$ cat src/rtl/alu_exec_unit.sv
// rtl/alu_exec_unit.sv - multi-cycle ALU: iterative shifter, optional shift-add multiplier (ALU_MUL_EN)
module alu_exec_unit #(
    parameter int WIDTH = 8,
    parameter int SHW   = $clog2(WIDTH)
) (
    input  logic             clk,
    input  logic             rst_n,
    input  logic             in_valid,
    output logic             in_ready,
    input  logic [1:0]       op,
    input  logic [3:0]       func,
    input  logic [WIDTH-1:0] a,
    input  logic [WIDTH-1:0] b,
    output logic             out_valid,
    input  logic             out_ready,
    output logic [WIDTH-1:0] result,
    output logic [WIDTH-1:0] hi,
    output logic             flag_z,
    output logic             flag_n,
    output logic             flag_c,
    output logic             flag_v,
    output logic             err
);
    localparam int CW = SHW + 1;

    typedef enum logic [2:0] {S_IDLE, S_EXEC, S_SHIFT, S_MUL, S_DONE} state_t;
    typedef enum logic [3:0] {K_ADD, K_SUB, K_AND, K_OR, K_XOR, K_LLS, K_LRS, K_MUL, K_ILL} kind_t;

    function automatic kind_t decode(input logic [1:0] o, input logic [3:0] f);
        kind_t k;
        k = K_ILL;
        case (o)
            2'b00: k = K_ADD;
            2'b01: k = K_SUB;
            2'b10: begin
                case (f)
                    4'b0000: k = K_ADD;
                    4'b1000: k = K_SUB;
                    4'b0111: k = K_AND;
                    4'b0110: k = K_OR;
                    4'b0100: k = K_XOR;
                    4'b0001: k = K_LLS;
                    4'b0101: k = K_LRS;
`ifdef ALU_MUL_EN
                    4'b0010: k = K_MUL;
`endif
                    default: k = K_ILL;
                endcase
            end
            default: k = K_ILL;
        endcase
        return k;
    endfunction

    state_t           state_q;
    kind_t            kind_q;
    kind_t            in_kind;
    logic [WIDTH-1:0] a_q, b_q, work_q;
    logic [CW-1:0]    cnt_q;
    logic [WIDTH-1:0] result_q;
    logic             z_q, n_q, c_q, v_q, err_q, out_valid_q;

    logic [WIDTH:0]   sum, diff;
    logic [WIDTH-1:0] sh_next, fin_res;
    logic             sh_out, fin_c, fin_v, fin_err;
    logic [SHW-1:0]   in_amt;

    assign in_kind = decode(op, func);
    assign in_amt  = b[SHW-1:0];
    assign sum     = {1'b0, a_q} + {1'b0, b_q};
    assign diff    = {1'b0, a_q} - {1'b0, b_q};
    assign sh_next = (kind_q == K_LLS) ? {work_q[WIDTH-2:0], 1'b0} : {1'b0, work_q[WIDTH-1:1]};
    assign sh_out  = (kind_q == K_LLS) ? work_q[WIDTH-1] : work_q[0];

`ifdef ALU_MUL_EN
    logic [WIDTH-1:0] acc_q, mpl_q, hi_q, fin_hi;
    logic [WIDTH:0]   mul_sum;
    assign mul_sum = {1'b0, acc_q} + (mpl_q[0] ? {1'b0, a_q} : '0);
    assign hi      = hi_q;
`else
    assign hi      = '0;
`endif

    // Value that will be committed to the output registers when DONE is entered
    always_comb begin
        fin_res = '0;
        fin_c   = 1'b0;
        fin_v   = 1'b0;
        fin_err = 1'b0;
`ifdef ALU_MUL_EN
        fin_hi  = '0;
`endif
        case (state_q)
            S_SHIFT: begin
                fin_res = sh_next;
                fin_c   = sh_out;
            end
`ifdef ALU_MUL_EN
            S_MUL: begin
                fin_res = {mul_sum[0], mpl_q[WIDTH-1:1]};
                fin_hi  = mul_sum[WIDTH:1];
                fin_c   = (mul_sum[WIDTH:1] != '0);
            end
`endif
            default: begin
                case (kind_q)
                    K_ADD: begin
                        fin_res = sum[WIDTH-1:0];
                        fin_c   = sum[WIDTH];
                        fin_v   = (a_q[WIDTH-1] == b_q[WIDTH-1]) && (sum[WIDTH-1] != a_q[WIDTH-1]);
                    end
                    K_SUB: begin
                        fin_res = diff[WIDTH-1:0];
                        fin_c   = diff[WIDTH];
                        fin_v   = (a_q[WIDTH-1] != b_q[WIDTH-1]) && (diff[WIDTH-1] != a_q[WIDTH-1]);
                    end
                    K_AND:        fin_res = a_q & b_q;
                    K_OR:         fin_res = a_q | b_q;
                    K_XOR:        fin_res = a_q ^ b_q;
                    K_LLS, K_LRS: fin_res = a_q;   // zero shift amount
                    default:      fin_err = 1'b1;
                endcase
            end
        endcase
    end

    // Control FSM with registered result, flags and handshake outputs
    always_ff @(posedge clk or negedge rst_n) begin
        if (!rst_n) begin
            state_q     <= S_IDLE;
            kind_q      <= K_ADD;
            a_q         <= '0;
            b_q         <= '0;
            work_q      <= '0;
            cnt_q       <= '0;
            result_q    <= '0;
            z_q         <= 1'b0;
            n_q         <= 1'b0;
            c_q         <= 1'b0;
            v_q         <= 1'b0;
            err_q       <= 1'b0;
            out_valid_q <= 1'b0;
`ifdef ALU_MUL_EN
            acc_q       <= '0;
            mpl_q       <= '0;
            hi_q        <= '0;
`endif
        end else begin
            case (state_q)
                S_IDLE: begin
                    if (in_valid) begin
                        kind_q <= in_kind;
                        a_q    <= a;
                        b_q    <= b;
                        work_q <= a;
                        cnt_q  <= CW'(in_amt);
`ifdef ALU_MUL_EN
                        acc_q  <= '0;
                        mpl_q  <= b;
`endif
                        if ((in_kind == K_LLS || in_kind == K_LRS) && in_amt != '0) begin
                            state_q <= S_SHIFT;
                        end else if (in_kind == K_MUL) begin
                            cnt_q   <= CW'(WIDTH);
                            state_q <= S_MUL;
                        end else begin
                            state_q <= S_EXEC;
                        end
                    end
                end
                S_SHIFT, S_MUL, S_EXEC: begin
                    work_q <= sh_next;
                    cnt_q  <= cnt_q - 1'b1;
`ifdef ALU_MUL_EN
                    acc_q  <= mul_sum[WIDTH:1];
                    mpl_q  <= {mul_sum[0], mpl_q[WIDTH-1:1]};
`endif
                    if (state_q == S_EXEC || cnt_q == CW'(1)) begin
                        result_q    <= fin_res;
                        z_q         <= (fin_res == '0);
                        n_q         <= fin_res[WIDTH-1];
                        c_q         <= fin_c;
                        v_q         <= fin_v;
                        err_q       <= fin_err;
`ifdef ALU_MUL_EN
                        hi_q        <= fin_hi;
`endif
                        out_valid_q <= 1'b1;
                        state_q     <= S_DONE;
                    end
                end
                S_DONE: begin
                    if (out_ready) begin
                        out_valid_q <= 1'b0;
                        state_q     <= S_IDLE;
                    end
                end
                default: state_q <= S_IDLE;
            endcase
        end
    end

    assign in_ready  = (state_q == S_IDLE);
    assign out_valid = out_valid_q;
    assign result    = result_q;
    assign flag_z    = z_q;
    assign flag_n    = n_q;
    assign flag_c    = c_q;
    assign flag_v    = v_q;
    assign err       = err_q;
endmodule

$ cat config.mk
export PLATFORM = ihp-sg13g2
export DESIGN_NAME = alu_exec_unit
export DESIGN_NICKNAME = d
export VERILOG_FILES = /design/src/rtl/alu_exec_unit.sv
export SDC_FILE = /design/constraint.sdc
export NUM_CORES = 1
export LEC_CHECK = 0
export ABC_AREA = 1
export BUFFER_PORTS_ARGS = -buffer_cell sg13g2_buf_1
export CORE_MARGIN = 25
export CORE_UTILIZATION = 45
export CTS_CLUSTER_SIZE = 6
export DETAILED_ROUTE_END_ITERATION = 8
export PLACE_DENSITY = 0.69
export SETUP_SLACK_MARGIN = 0.4
export SLEW_MARGIN = 0
export SYNTH_ARGS = -nofsm -noshare
export SYNTH_HDL_FRONTEND = slang
export SYNTH_SLANG_ARGS = --single-unit
export TNS_END_PERCENT = 50
$ cat constraint.sdc
create_clock -name clk -period 1.61 [get_ports clk]
set_input_delay 0.161 -clock clk [delete_from_list [all_inputs] [get_ports clk]]
set_output_delay 0.161 -clock clk [all_outputs]
set_load 0.02 [all_outputs]
==> results of run 1 <==
cell families after synthesis:
group,count (synthesis)
other,1
xor gates and xnor gates,3
muxes,6
AOI/OAI and AO/OA,112
buffers and inverters,82
DFF,48
and+or+nand+nor,198
final cells by class:
cell class | instances | area, µm²
Fill cell | 716 | 5250
Multi-Input combinational cell | 319 | 3020
Sequential cell | 48 | 2380
Timing Repair Buffer | 135 | 1120
Inverter | 63 | 365
Clock buffer | 15 | 174
Tie cell | 8 | 58.1
registers in the layout, summed over array words and instances (netlist names):
register,flops
work_q,8
result,8
flag_v,1
out_valid,1
flag_z,1
kind_q,4
err,1
flag_c,1
cnt_q,4
state_q,3
a_q,8
b_q,8
path summary, 6_finish.rpt:
path	slack, ns	from	cells past startpoint	to
setup / recovery	0.04	a_q[1]$_DFFE_PN0P_	15	flag_z$_DFFE_PN0P_
hold / removal	0.08	out_ready	2	out_valid$_DFFE_PN0P_
setup reg to reg	0.04	a_q[1]$_DFFE_PN0P_	15	flag_z$_DFFE_PN0P_
hold reg to reg	0.29	result[0]$_DFFE_PN0P_	2	result[0]$_DFFE_PN0P_
max in group asynchronous	0.92	rst_n	3	b_q[2]$_DFFE_PN0P_
min in group asynchronous	0.25	rst_n	1	cnt_q[1]$_DFFE_PN0P_
power breakdown:
part / internal [µW] / switching (µW)
Combinational: 1310 / 1930
Clock: 248 / 283
Sequential: 2380 / 293
routing by layer:
| metal | track usage | vias to the layer above |
|---|---|---|
| Metal4 | 0.00222 | 0 |
| Metal2 | 0.173 | 1532 |
| Metal3 | 0.104 | 171 |
| Metal5 | 0 | - |
| Metal1 | - | 1780 |
layout by cell type, fill, tap and decap left out, types with 3 or more instances in the layout:
cell type    n
a21o_1       6
nor3_1       6
buf_8        4
mux2_1       6
a21oi_2      5
nor2b_2      3
o21ai_1     57
buf_1      123
nand2_2     36
nand3_1     40
dfrbpq_2    15
nand2_1     48
buf_4       11
dfrbpq_1    33
inv_1       57
and2_1       3
nor2_2      13
buf_2       11
nand2b_1     7
nor2_1      31
nand4_1      4
a22oi_1      4
inv_4        3
a21oi_1     36
tielo        8
inv_2        3
a221oi_1     4
critical path: cells and delay by family, from the launching register on:
kind	cells	cell delay [ns]
XOR/XNOR	1	0.12
AO/OA/AOI/OAI	4	0.35
AND/OR/NAND/NOR	9	0.64
flip-flops	1	0.22
buffers and inverters	1	0.11
through the flow:
step           setup TNS, ns  std cells  setup WS, ns
3_5_place_dp               0        514        0.0882
6_report                   0        588        0.0436
2_1_floorplan              0        457         0.265
5_1_grt               -0.117        588       -0.0701
3_3_place_gp               0        514         0.150
4_1_cts                    0        555         0.144
repair_timing:
item	CTS	global route
pin swaps	10	18
resized for setup	21	36
gates cloned	0	0
endpoints found under the setup margin	14	29
setup buffers	26	33
==> impl_summary.txt, run 1 <==
----------------------------------------------------
[Power]
  Static power due to leakage ... 0.360 µW
  Worst vdd ir ... 11.8 mV
  Total power ... about 6400 µW
  Power Dens Cells ... 905 nW/µm²

[Yosys]
  Average instance area after synthesis ... 12.9 µm²
  Biggest area consumer among synthesized cells ... dfrbpq_1
  Cells after synthesis ... 450
  Synth Register Bits ... 48
  Count of different cell masters after synthesis ... 32
  Predominant post-synthesis flop cell ... dfrbpq_1
  Parity-gate share of the synthesized area counting xor and xnor cells ... 0.00752
  Most common cell in the synthesized netlist ... nand2_1
  Synthesized-area fraction occupied by ao, oa, aoi and oai cells ... 0.185
  Area fraction in and, or, nand and nor cells after synthesis ... 0.294
  Count of yosys warnings during synthesis ... 1
  Top cells by instance count after synthesis ... nand2_1 (59), inv_1 (58), o21ai_1 (57)
  Sequential fraction of the synthesis area ... 0.406
  Area share of the largest cell type after synthesis ... 0.406
  Dominant combinational cell family by area after synthesis ... simple AND/OR/NAND/NOR gates
  Leading post-synthesis cells by cell area ... dfrbpq_1 (41%), o21ai_1 (8.9%), nand2_1 (7.4%), a21oi_1 (6.3%), nand3_1 (6.3%)
  Cell Area, Synth ... 5790 µm²
  Portion of netlist area occupied by mux cells ... 0.0188

[Clock network]
  TritonCTS clock tree ... done
  Number of levels in the clock H-tree ... 3
  Clock tree sinks ... between 40 and 50
  Clock-pin slew of the registers on the worst-case setup and hold paths ... 0.05 ns
  Clk root buf ... buf_4
  Clock latency reported for the late side of the worst-skew pair ... 0.24 ns
  CTS Buffer Depth ... 2
  TritonCTS buffer count ... 9
  Post-CTS Hold Buffers ... 0

[Final layout]
  Post-layout nets ... 610
  Synthesis-to-layout area growth ... 22.9%
  Fraction of layout instances using a drive strength above 1 ... 0.180
  Final non-filler cell area ... roughly 7000 µm²
  Final core occ ... 0.575
  Diode count ... 0

[Placement]
  Routability cong. ... 0.533
  Number of input and output port buffers inserted ... 40
  Placed Area ... between 6000 and 7000 µm²
  DPL Wire Length ... 10.3 mm

[Global route]
  Global Route Usage Sum ... 0.0678
  GR Overflow Total ... 0
  Global-route wire length before repair ... between 20 and 25 mm
  Antenna violations before repair ... 0
  Largest net degree at the start of global routing ... 9
  Number of global-route vias before repair ... between 3000 and 4000

[Drt]
  Wire per inst ... around 23 µm
  Routed wire length on Metal4 ... between 1 and 1.5 mm
  Routed vias/inst ... 5.92
  Initial detailed-routing violation count ... approximately 370
  Highest layer used for signal routing ... Metal4
  Metal3 wirelength from detailed routing ... 5.62 mm
  Antenna-violating nets left ... 0
  Final wirelength ... about 13 mm
  First-pass detailed-route iteration total ... 4
  Wire length on Metal2 ... ~7 mm
  Routed vias ... between 3000 and 4000
  Post-detailed-route DRC marker count ... 0

[Worst setup path]
  Required time reported for the critical path endpoint ... 1.73 ns
  Capturing element type of the critical path ... flop
  Peak per-stage delay on the critical path ... 0.22 ns
  Slowest cell on crit path ... dfrbpq_2
  Critical-path cell list ... xnor2_1 -> buf_2 -> o21ai_1 -> a21oi_1 -> nor2_1 -> nand4_1 -> o21ai_1 -> nand2_1 -> nor2b_1 -> nand2_1 -> nor2_2 -> nand2_2 -> a21oi_2 -> nand2_2 -> nand2_2
  Kind of start point of the critical path ... flop
  Arrival time reported for the critical path endpoint ... 1.69 ns
  Critical path class ... flop to flop
  Most frequent cell on the critical path ... nand2_2
  Highest fanout seen on the critical path ... 6

[STA]
  Setup repair after global routing missed its margin ... yes
  Clock skew after layout ... 0.0126 ns
  Number of max-fanout violations in the final report ... 0
  Final Setup Violations ... 0
  Final worst-path cycle share ... 0.973
  Final number of hold-violating endpoints ... 0
  Minimum clock period after layout ... 1.57 ns
  Worst Hold Slack ... about 0.079 ns
  Relative slew margins ... 0.872
  Final count of pins violating max slew ... 0
  Peak clock frequency supported by timing ... 638 MHz
  Worst Max-Slew Pin Slew ... 0.321 ns

[Floorplan]
  Width of the die ... 163 µm
  Tap cells ... 0
  Height of the die ... between 150 and 200 µm
  FP Rows ... 29
  Initial Utilization ... 0.468
  DIE AREA ... 26700 µm²
  Count of pins on the block boundary ... between 40 and 50
  Core area ... 12400 µm²

[Run]
  Max-cap violations ... 0

[Run status]
  Outcome ... finished, final reports clean

[Worst hold path]
  Min-delay worst type ... primary input to flop

----------------------------------------------------
No activity file was read; power rests on OpenSTA's default activity.
==> run 2: changes to the inputs <==
--- a/config.mk
+++ b/config.mk
@@ -11,7 +11,7 @@
 export CORE_UTILIZATION = 45
 export CTS_CLUSTER_SIZE = 6
 export DETAILED_ROUTE_END_ITERATION = 8
-export PLACE_DENSITY = 0.69
+export PLACE_DENSITY = 0.71
 export SETUP_SLACK_MARGIN = 0.4
 export SLEW_MARGIN = 0
 export SYNTH_ARGS = -nofsm -noshare
==> constraint.sdc (replaced) <==
create_clock -name clk -period 1.3 [get_ports clk]
set_input_delay 0.26 -clock clk [delete_from_list [all_inputs] [get_ports clk]]
set_output_delay 0.26 -clock clk [all_outputs]
set_load 0.02 [all_outputs]
==> impl_summary.txt, run 2 (synthesis results as in run 1) <==
----------------------------------------------------
[Placement]
  Number of input and output port buffers inserted ... 40 (unchanged)
  Routability cong. ... 0.517 (was 0.533)
  Placed Area ... 6930 µm² (was 6290 µm²)
  DPL Wire Length ... 10.8 mm (was 10.3 mm)

[Global route]
  Global Route Usage Sum ... 0.0746 (was 0.0678)
  Antenna violations before repair ... 0 (unchanged)
  Number of global-route vias before repair ... 3724 (was 3317)
  Global-route wire length before repair ... 23.0 mm (was 20.6 mm)
  GR Overflow Total ... 0 (unchanged)
  Largest net degree at the start of global routing ... 9 (unchanged)

[Worst setup path]
  Worst reg2reg path depth ... 14 (was 15)
  Required time reported for the critical path endpoint ... 1.42 ns (was 1.73 ns)
  Critical path class ... flop to flop (unchanged)
  Arrival time reported for the critical path endpoint ... 1.66 ns (was 1.69 ns)
  Capturing element type of the critical path ... flop (unchanged)
  Highest fanout seen on the critical path ... 3 (was 6)
  Kind of start point of the critical path ... flop (unchanged)

[Final layout]
  Post-layout nets ... 668 (was 610)
  Fraction of layout instances using a drive strength above 1 ... 0.253 (was 0.180)
  Leading cell type in the layout, fill and taps excluded ... buf_1 (unchanged)
  Diode count ... 0 (unchanged)
  Highest-count cells in the layout ignoring fill and taps ... buf_1 (156), o21ai_1 (57), inv_1 (51) (was buf_1 (123), inv_1 (57), o21ai_1 (57))
  Final non-filler cell area ... 8240 µm² (was 7120 µm²)
  Synthesis-to-layout area growth ... 42.3% (was 22.9%)
  Final core occ ... 0.666 (was 0.575)

[Worst hold path]
  Number of stages on the worst hold path ... 3 (was 2)
  Min-delay worst type ... primary input to flop (unchanged)

[Run status]
  Violated checks ... setup timing
  Outcome ... complete, but fails checks (was finished, final reports clean)

[STA]
  Final worst-path cycle share ... 1.19 (was 0.973)
  Final Setup Violations ... 9 (was 0)
  Setup_tns ... -1.32 ns (was 0 ns)
  Final count of pins violating max slew ... 0 (unchanged)
  Setup slack of the critical path after layout ... -0.243 ns (was 0.0436 ns)
  Relative slew margins ... 0.909 (was 0.872)
  Number of max-fanout violations in the final report ... 0 (unchanged)
  Final number of hold-violating endpoints ... 0 (unchanged)
  Clock skew after layout ... 0.0125 ns (was 0.0126 ns)
  Peak clock frequency supported by timing ... 648 MHz (was 638 MHz)
  Worst Max-Slew Pin Slew ... 0.229 ns (was 0.321 ns)
  Minimum clock period after layout ... 1.54 ns (was 1.57 ns)
  Setup repair after global routing missed its margin ... yes (unchanged)

[Floorplan]
  Width of the die ... 163 µm (unchanged)
  DIE AREA ... 26700 µm² (unchanged)
  Tap cells ... 0 (unchanged)
  Core area ... 12400 µm² (unchanged)
  FP Rows ... 29 (unchanged)
  Initial Utilization ... 0.468 (unchanged)
  Count of pins on the block boundary ... 49 (unchanged)
  Height of the die ... 163 µm (unchanged)

[Drt]
  Antenna-violating nets left ... 0 (unchanged)
  Final wirelength ... 14.9 mm (was 13.5 mm)
  Routed vias ... 3739 (was 3483)
  First-pass detailed-route iteration total ... 4 (unchanged)
  Post-detailed-route DRC marker count ... 0 (unchanged)
  Wire per inst ... 23.1 µm (was 22.9 µm)
  Initial detailed-routing violation count ... 313 (was 367)
  Routed vias/inst ... 5.78 (was 5.92)

[Power]
  Worst vdd ir ... 14.5 mV (was 11.8 mV)
  Static power due to leakage ... 0.317 µW (was 0.360 µW)
  Power Dens Cells ... 1100 nW/µm² (was 905 nW/µm²)

[Clock network]
  Clock latency reported for the late side of the worst-skew pair ... 0.24 ns (about the same)
  Clock tree sinks ... 48 (unchanged)
  Clock-pin slew of the registers on the worst-case setup and hold paths ... 0.06 ns (was 0.05 ns)
  TritonCTS buffer count ... 9 (unchanged)
  Clk root buf ... buf_4 (unchanged)
  Number of levels in the clock H-tree ... 3 (unchanged)
  TritonCTS clock tree ... done (unchanged)
  CTS Buffer Depth ... 2 (unchanged)
  Post-CTS Hold Buffers ... 0 (unchanged)

[Run]
  Max-cap violations ... 0 (unchanged)

----------------------------------------------------
[run 2: cell count changes in the layout (fill, tap and decap cells not counted), moves of 10 or more]
cell / delta
buf_2: +10
nand2_2: +11
a21oi_1: -11
a21oi_2: +11
buf_16: +11
nand2_1: -11
buf_1: +33
[run 2: final timing paths]
check,startpoint,end,slack [ns]
worst max-delay path,a_q[1]$_DFFE_PN0P_,flag_z$_DFFE_PN0P_,-0.24
worst max register to register,a_q[1]$_DFFE_PN0P_,flag_z$_DFFE_PN0P_,-0.24
worst min register to register,result[0]$_DFFE_PN0P_,result[0]$_DFFE_PN0P_,0.30
max in group asynchronous,rst_n,b_q[1]$_DFFE_PN0P_,0.64
worst min-delay path,b[6],b_q[6]$_DFFE_PN0P_,0.17
min in group asynchronous,rst_n,cnt_q[3]$_DFFE_PN0P_,0.34
[run 2: where the power goes]
part	internal, µW	total, µW	switching [µW]
registers	2940	3230	292
logic	2370	5170	2800
clock network	316	682	366
total	5620	9080	3460
[run 2: critical path, cell delays in order (launching register included)]
cell	delay, ns
dfrbpq_2	0.20
nor2_1	0.12
o21ai_1	0.13
nand2_2	0.07
buf_1	0.07
nand3_1	0.08
nand3_1	0.07
nand4_1	0.14
a21oi_1	0.15
nand2_2	0.09
nor2_2	0.08
nand2_2	0.07
a21oi_2	0.07
nand2_2	0.06
nand2_2	0.03
[run 2: area by class of cell]
cell class                 count  area [µm²]
tie                            8        58.1
clock buffer                  16         181
multi-input combinational    319        3160
fill                         629        4120
sequential                    48        2370
inverter                      63         414
timing repair buffer         193        2060
[run 2: repair_timing]
action	in CTS	in global routing
setup endpoints to repair	49	49
resized for setup	79	53
setup buffers	26	8
pin swaps	40	44
[run 2: stage by stage]
stage                     std cells  power [µW]  hold WS, ns  worst slack (ns)
after global placement          597        6990        0.280            -0.175
after CTS                       639        8440        0.164            -0.158
after global routing            647        9730        0.151            -0.372
after detailed placement        597        7110        0.280            -0.193
final                           647        9080        0.169            -0.243
after floorplan                 457        5670        0.268           -0.0450
[run 2: routing by layer]
metal,track usage,part of all wire,vias to the layer above,wire [µm]
Metal2,0.190,0.52,1684,7790
Metal4,0.00308,0.072,0,1080
Metal5,0,0,-,0
Metal1,-,-,1905,-
Metal3,0.114,0.41,150,6070
==> run 3: changes to the inputs <==
--- a/config.mk
+++ b/config.mk
@@ -12,7 +12,7 @@
 export CTS_CLUSTER_SIZE = 6
 export DETAILED_ROUTE_END_ITERATION = 8
 export PLACE_DENSITY = 0.71
-export SETUP_SLACK_MARGIN = 0.4
+export SETUP_SLACK_MARGIN = 0.2
 export SLEW_MARGIN = 0
 export SYNTH_ARGS = -nofsm -noshare
 export SYNTH_HDL_FRONTEND = slang
==> impl_summary.txt, run 3 (synthesis results as in run 1) <==
----------------------------------------------------
[Power]
  Worst vdd ir ... 21.0 mV (was 14.5 mV)
  Power Dens Cells ... 1110 nW/µm² (was 1100 nW/µm²)
  Static power due to leakage ... 0.322 µW (was 0.317 µW)
  Total power ... 8780 µW (was 9080 µW)

[STA]
  Final worst-path cycle share ... 1.18 (was 1.19)
  Minimum clock period after layout ... 1.53 ns (was 1.54 ns)
  Peak clock frequency supported by timing ... 653 MHz (was 648 MHz)
  Worst Hold Slack ... 0.189 ns (was 0.169 ns)
  Relative slew margins ... 0.904 (was 0.909)
  Setup repair after global routing missed its margin ... yes (unchanged)
  Number of max-fanout violations in the final report ... 0 (unchanged)
  Worst Max-Slew Pin Slew ... 0.241 ns (was 0.229 ns)
  Clock skew after layout ... 0.0120 ns (was 0.0125 ns)
  Final number of hold-violating endpoints ... 0 (unchanged)
  Final Setup Violations ... 7 (was 9)
  Setup slack of the critical path after layout ... -0.230 ns (was -0.243 ns)
  Final count of pins violating max slew ... 0 (unchanged)

[Clock network]
  Clk root buf ... buf_4 (unchanged)
  Post-CTS Hold Buffers ... 0 (unchanged)
  TritonCTS clock tree ... done (unchanged)
  CTS Buffer Depth ... 2 (unchanged)
  TritonCTS buffer count ... 9 (unchanged)
  Number of levels in the clock H-tree ... 3 (unchanged)
  Clock latency reported for the late side of the worst-skew pair ... 0.24 ns (about the same)
  Clock tree sinks ... 48 (unchanged)
  Clock-pin slew of the registers on the worst-case setup and hold paths ... 0.05 ns (was 0.06 ns)

[Final layout]
  Diode count ... 0 (unchanged)
  Highest-count cells in the layout ignoring fill and taps ... buf_1 (175), o21ai_1 (57), inv_1 (52) (was buf_1 (156), o21ai_1 (57), inv_1 (51))
  Post-Layout Cell Count ... 664 (was 647)
  Leading cell type in the layout, fill and taps excluded ... buf_1 (unchanged)
  Fraction of layout instances using a drive strength above 1 ... 0.205 (was 0.253)
  Synthesis-to-layout area growth ... 37.0% (was 42.3%)
  Post-layout nets ... 685 (was 668)
  Final non-filler cell area ... 7930 µm² (was 8240 µm²)

[Global route]
  Largest net degree at the start of global routing ... 9 (unchanged)
  Global routing usage on Metal4 ... 0.00291 (was 0.00308)
  Global Route Usage Sum ... 0.0732 (was 0.0746)
  Metal3 GRT Util ... 0.106 (was 0.114)
  Antenna violations before repair ... 0 (unchanged)
  Global-route wire length before repair ... 22.3 mm (was 23.0 mm)
  Number of global-route vias before repair ... 3602 (was 3724)
  GR Overflow Total ... 0 (unchanged)
  Most Used Layer, Global Route ... Metal2 (unchanged)
  Metal2 Track Usage GR ... 0.194 (was 0.190)

[Worst hold path]
  Min-delay worst type ... primary input to flop (unchanged)

[Run]
  Max-cap violations ... 0 (unchanged)

[Floorplan]
  Tap cells ... 0 (unchanged)
  DIE AREA ... 26700 µm² (unchanged)
  Width of the die ... 163 µm (unchanged)
  Initial Utilization ... 0.468 (unchanged)
  Count of pins on the block boundary ... 49 (unchanged)
  Height of the die ... 163 µm (unchanged)
  FP Rows ... 29 (unchanged)
  Core area ... 12400 µm² (unchanged)

[Drt]
  Final wirelength ... 14.9 mm (about the same)
  Antenna-violating nets left ... 0 (unchanged)
  Wire per inst ... 22.4 µm (was 23.1 µm)
  First-pass detailed-route iteration total ... 5 (was 4)
  Routed vias ... 3866 (was 3739)
  Routed vias/inst ... 5.82 (was 5.78)
  Initial detailed-routing violation count ... 328 (was 313)
  Post-detailed-route DRC marker count ... 0 (unchanged)

[Worst setup path]
  Most frequent cell on the critical path ... nand2_2 (unchanged)
  Required time reported for the critical path endpoint ... 1.41 ns (was 1.42 ns)
  Kind of start point of the critical path ... flop (unchanged)
  Slowest cell on crit path ... dfrbpq_2 (unchanged)
  Capturing element type of the critical path ... flop (unchanged)
  Critical path class ... flop to flop (unchanged)
  Highest fanout seen on the critical path ... 4 (was 3)
  Peak per-stage delay on the critical path ... 0.21 ns (was 0.20 ns)
  Arrival time reported for the critical path endpoint ... 1.64 ns (was 1.66 ns)
  Critical-path cell list ... xnor2_1 -> nand2_2 -> nand2_2 -> nand2_2 -> nand2_2 -> nand2_2 -> nand2_2 -> nand2_2 -> nand2_2 -> nand2_2 -> buf_1 -> nand3_1 -> nand3_1 -> nand3_1 -> buf_1 -> nand3_1 -> o21ai_1 (was nor2_1 -> o21ai_1 -> nand2_2 -> buf_1 -> nand3_1 -> nand3_1 -> nand4_1 -> a21oi_1 -> nand2_2 -> nor2_2 -> nand2_2 -> a21oi_2 -> nand2_2 -> nand2_2)

[Placement]
  Number of input and output port buffers inserted ... 40 (unchanged)
  Placed Area ... 7020 µm² (was 6930 µm²)
  Routability cong. ... 0.523 (was 0.517)
  Post-placement cell count ... 606 (was 597)
  DPL Wire Length ... 11.1 mm (was 10.8 mm)
  Worst setup slack after placement ... -0.158 ns (was -0.193 ns)

[Run status]
  Violated checks ... setup timing (unchanged)
  Outcome ... complete, but fails checks (unchanged)

----------------------------------------------------
[run 3: power breakdown]
part / total (µW) / internal (µW) / switching, µW
clock network: 670 / 315 / 355
registers: 3230 / 2940 / 292
logic: 4880 / 2140 / 2740
[run 3: per-stage QoR]
stage	util	setup TNS, ns
floorplan	-	-0.0851
global placement	0.567	-0.445
detailed placement	0.567	-0.764
CTS	0.615	-0.630
global route	0.642	-2.07
finish	0.642	-1.16
[run 3: timing repair]
item / CTS / global route
resized for setup: 42 / 43
setup buffers: 24 / 18
cloned: 0 / 0
endpoints found under the setup margin: 26 / 41
pin swaps: 31 / 31
[run 3: layout make-up]
cell class                 instances  area, µm²
timing repair buffer             210       1900
inverter                          63        374
tie                                8       58.1
clock buffer                      16        181
multi-input combinational        319       3050
fill                             675       4430
sequential                        48       2370
[run 3: routing by layer]
metal | vias to the layer above | part of all wire | wire [µm]
Metal5 | - | 0.00081 | 12
Metal4 | 4 | 0.076 | 1130
Metal3 | 184 | 0.40 | 5910
Metal2 | 1742 | 0.53 | 7850
Metal1 | 1936 | - | -
[run 3: path summary, 6_finish.rpt]
check                                            from                     to  slack (ns)  depth (start not counted)
worst min register to register  result[0]$_DFFE_PN0P_  result[0]$_DFFE_PN0P_        0.30                          2
worst min-delay path                             b[4]     b_q[4]$_DFFE_PN0P_        0.19                          3
min in group asynchronous                       rst_n  result[0]$_DFFE_PN0P_        0.30                          1
worst max register to register     b_q[1]$_DFFE_PN0P_  result[6]$_DFFE_PN0P_       -0.23                         17
worst max-delay path               b_q[1]$_DFFE_PN0P_  result[6]$_DFFE_PN0P_       -0.23                         17
max in group asynchronous                       rst_n  kind_q[0]$_DFFE_PN0P_        0.66                          3
[run 3: critical path: cells and delay by family, from the launching register on]
family / cells / cell delay [ns]
AOI/OAI and AO/OA: 1 / 0.05
xor gates and xnor gates: 1 / 0.14
buffers and inverters: 2 / 0.18
DFF: 1 / 0.21
and+or+nand+nor: 13 / 0.83
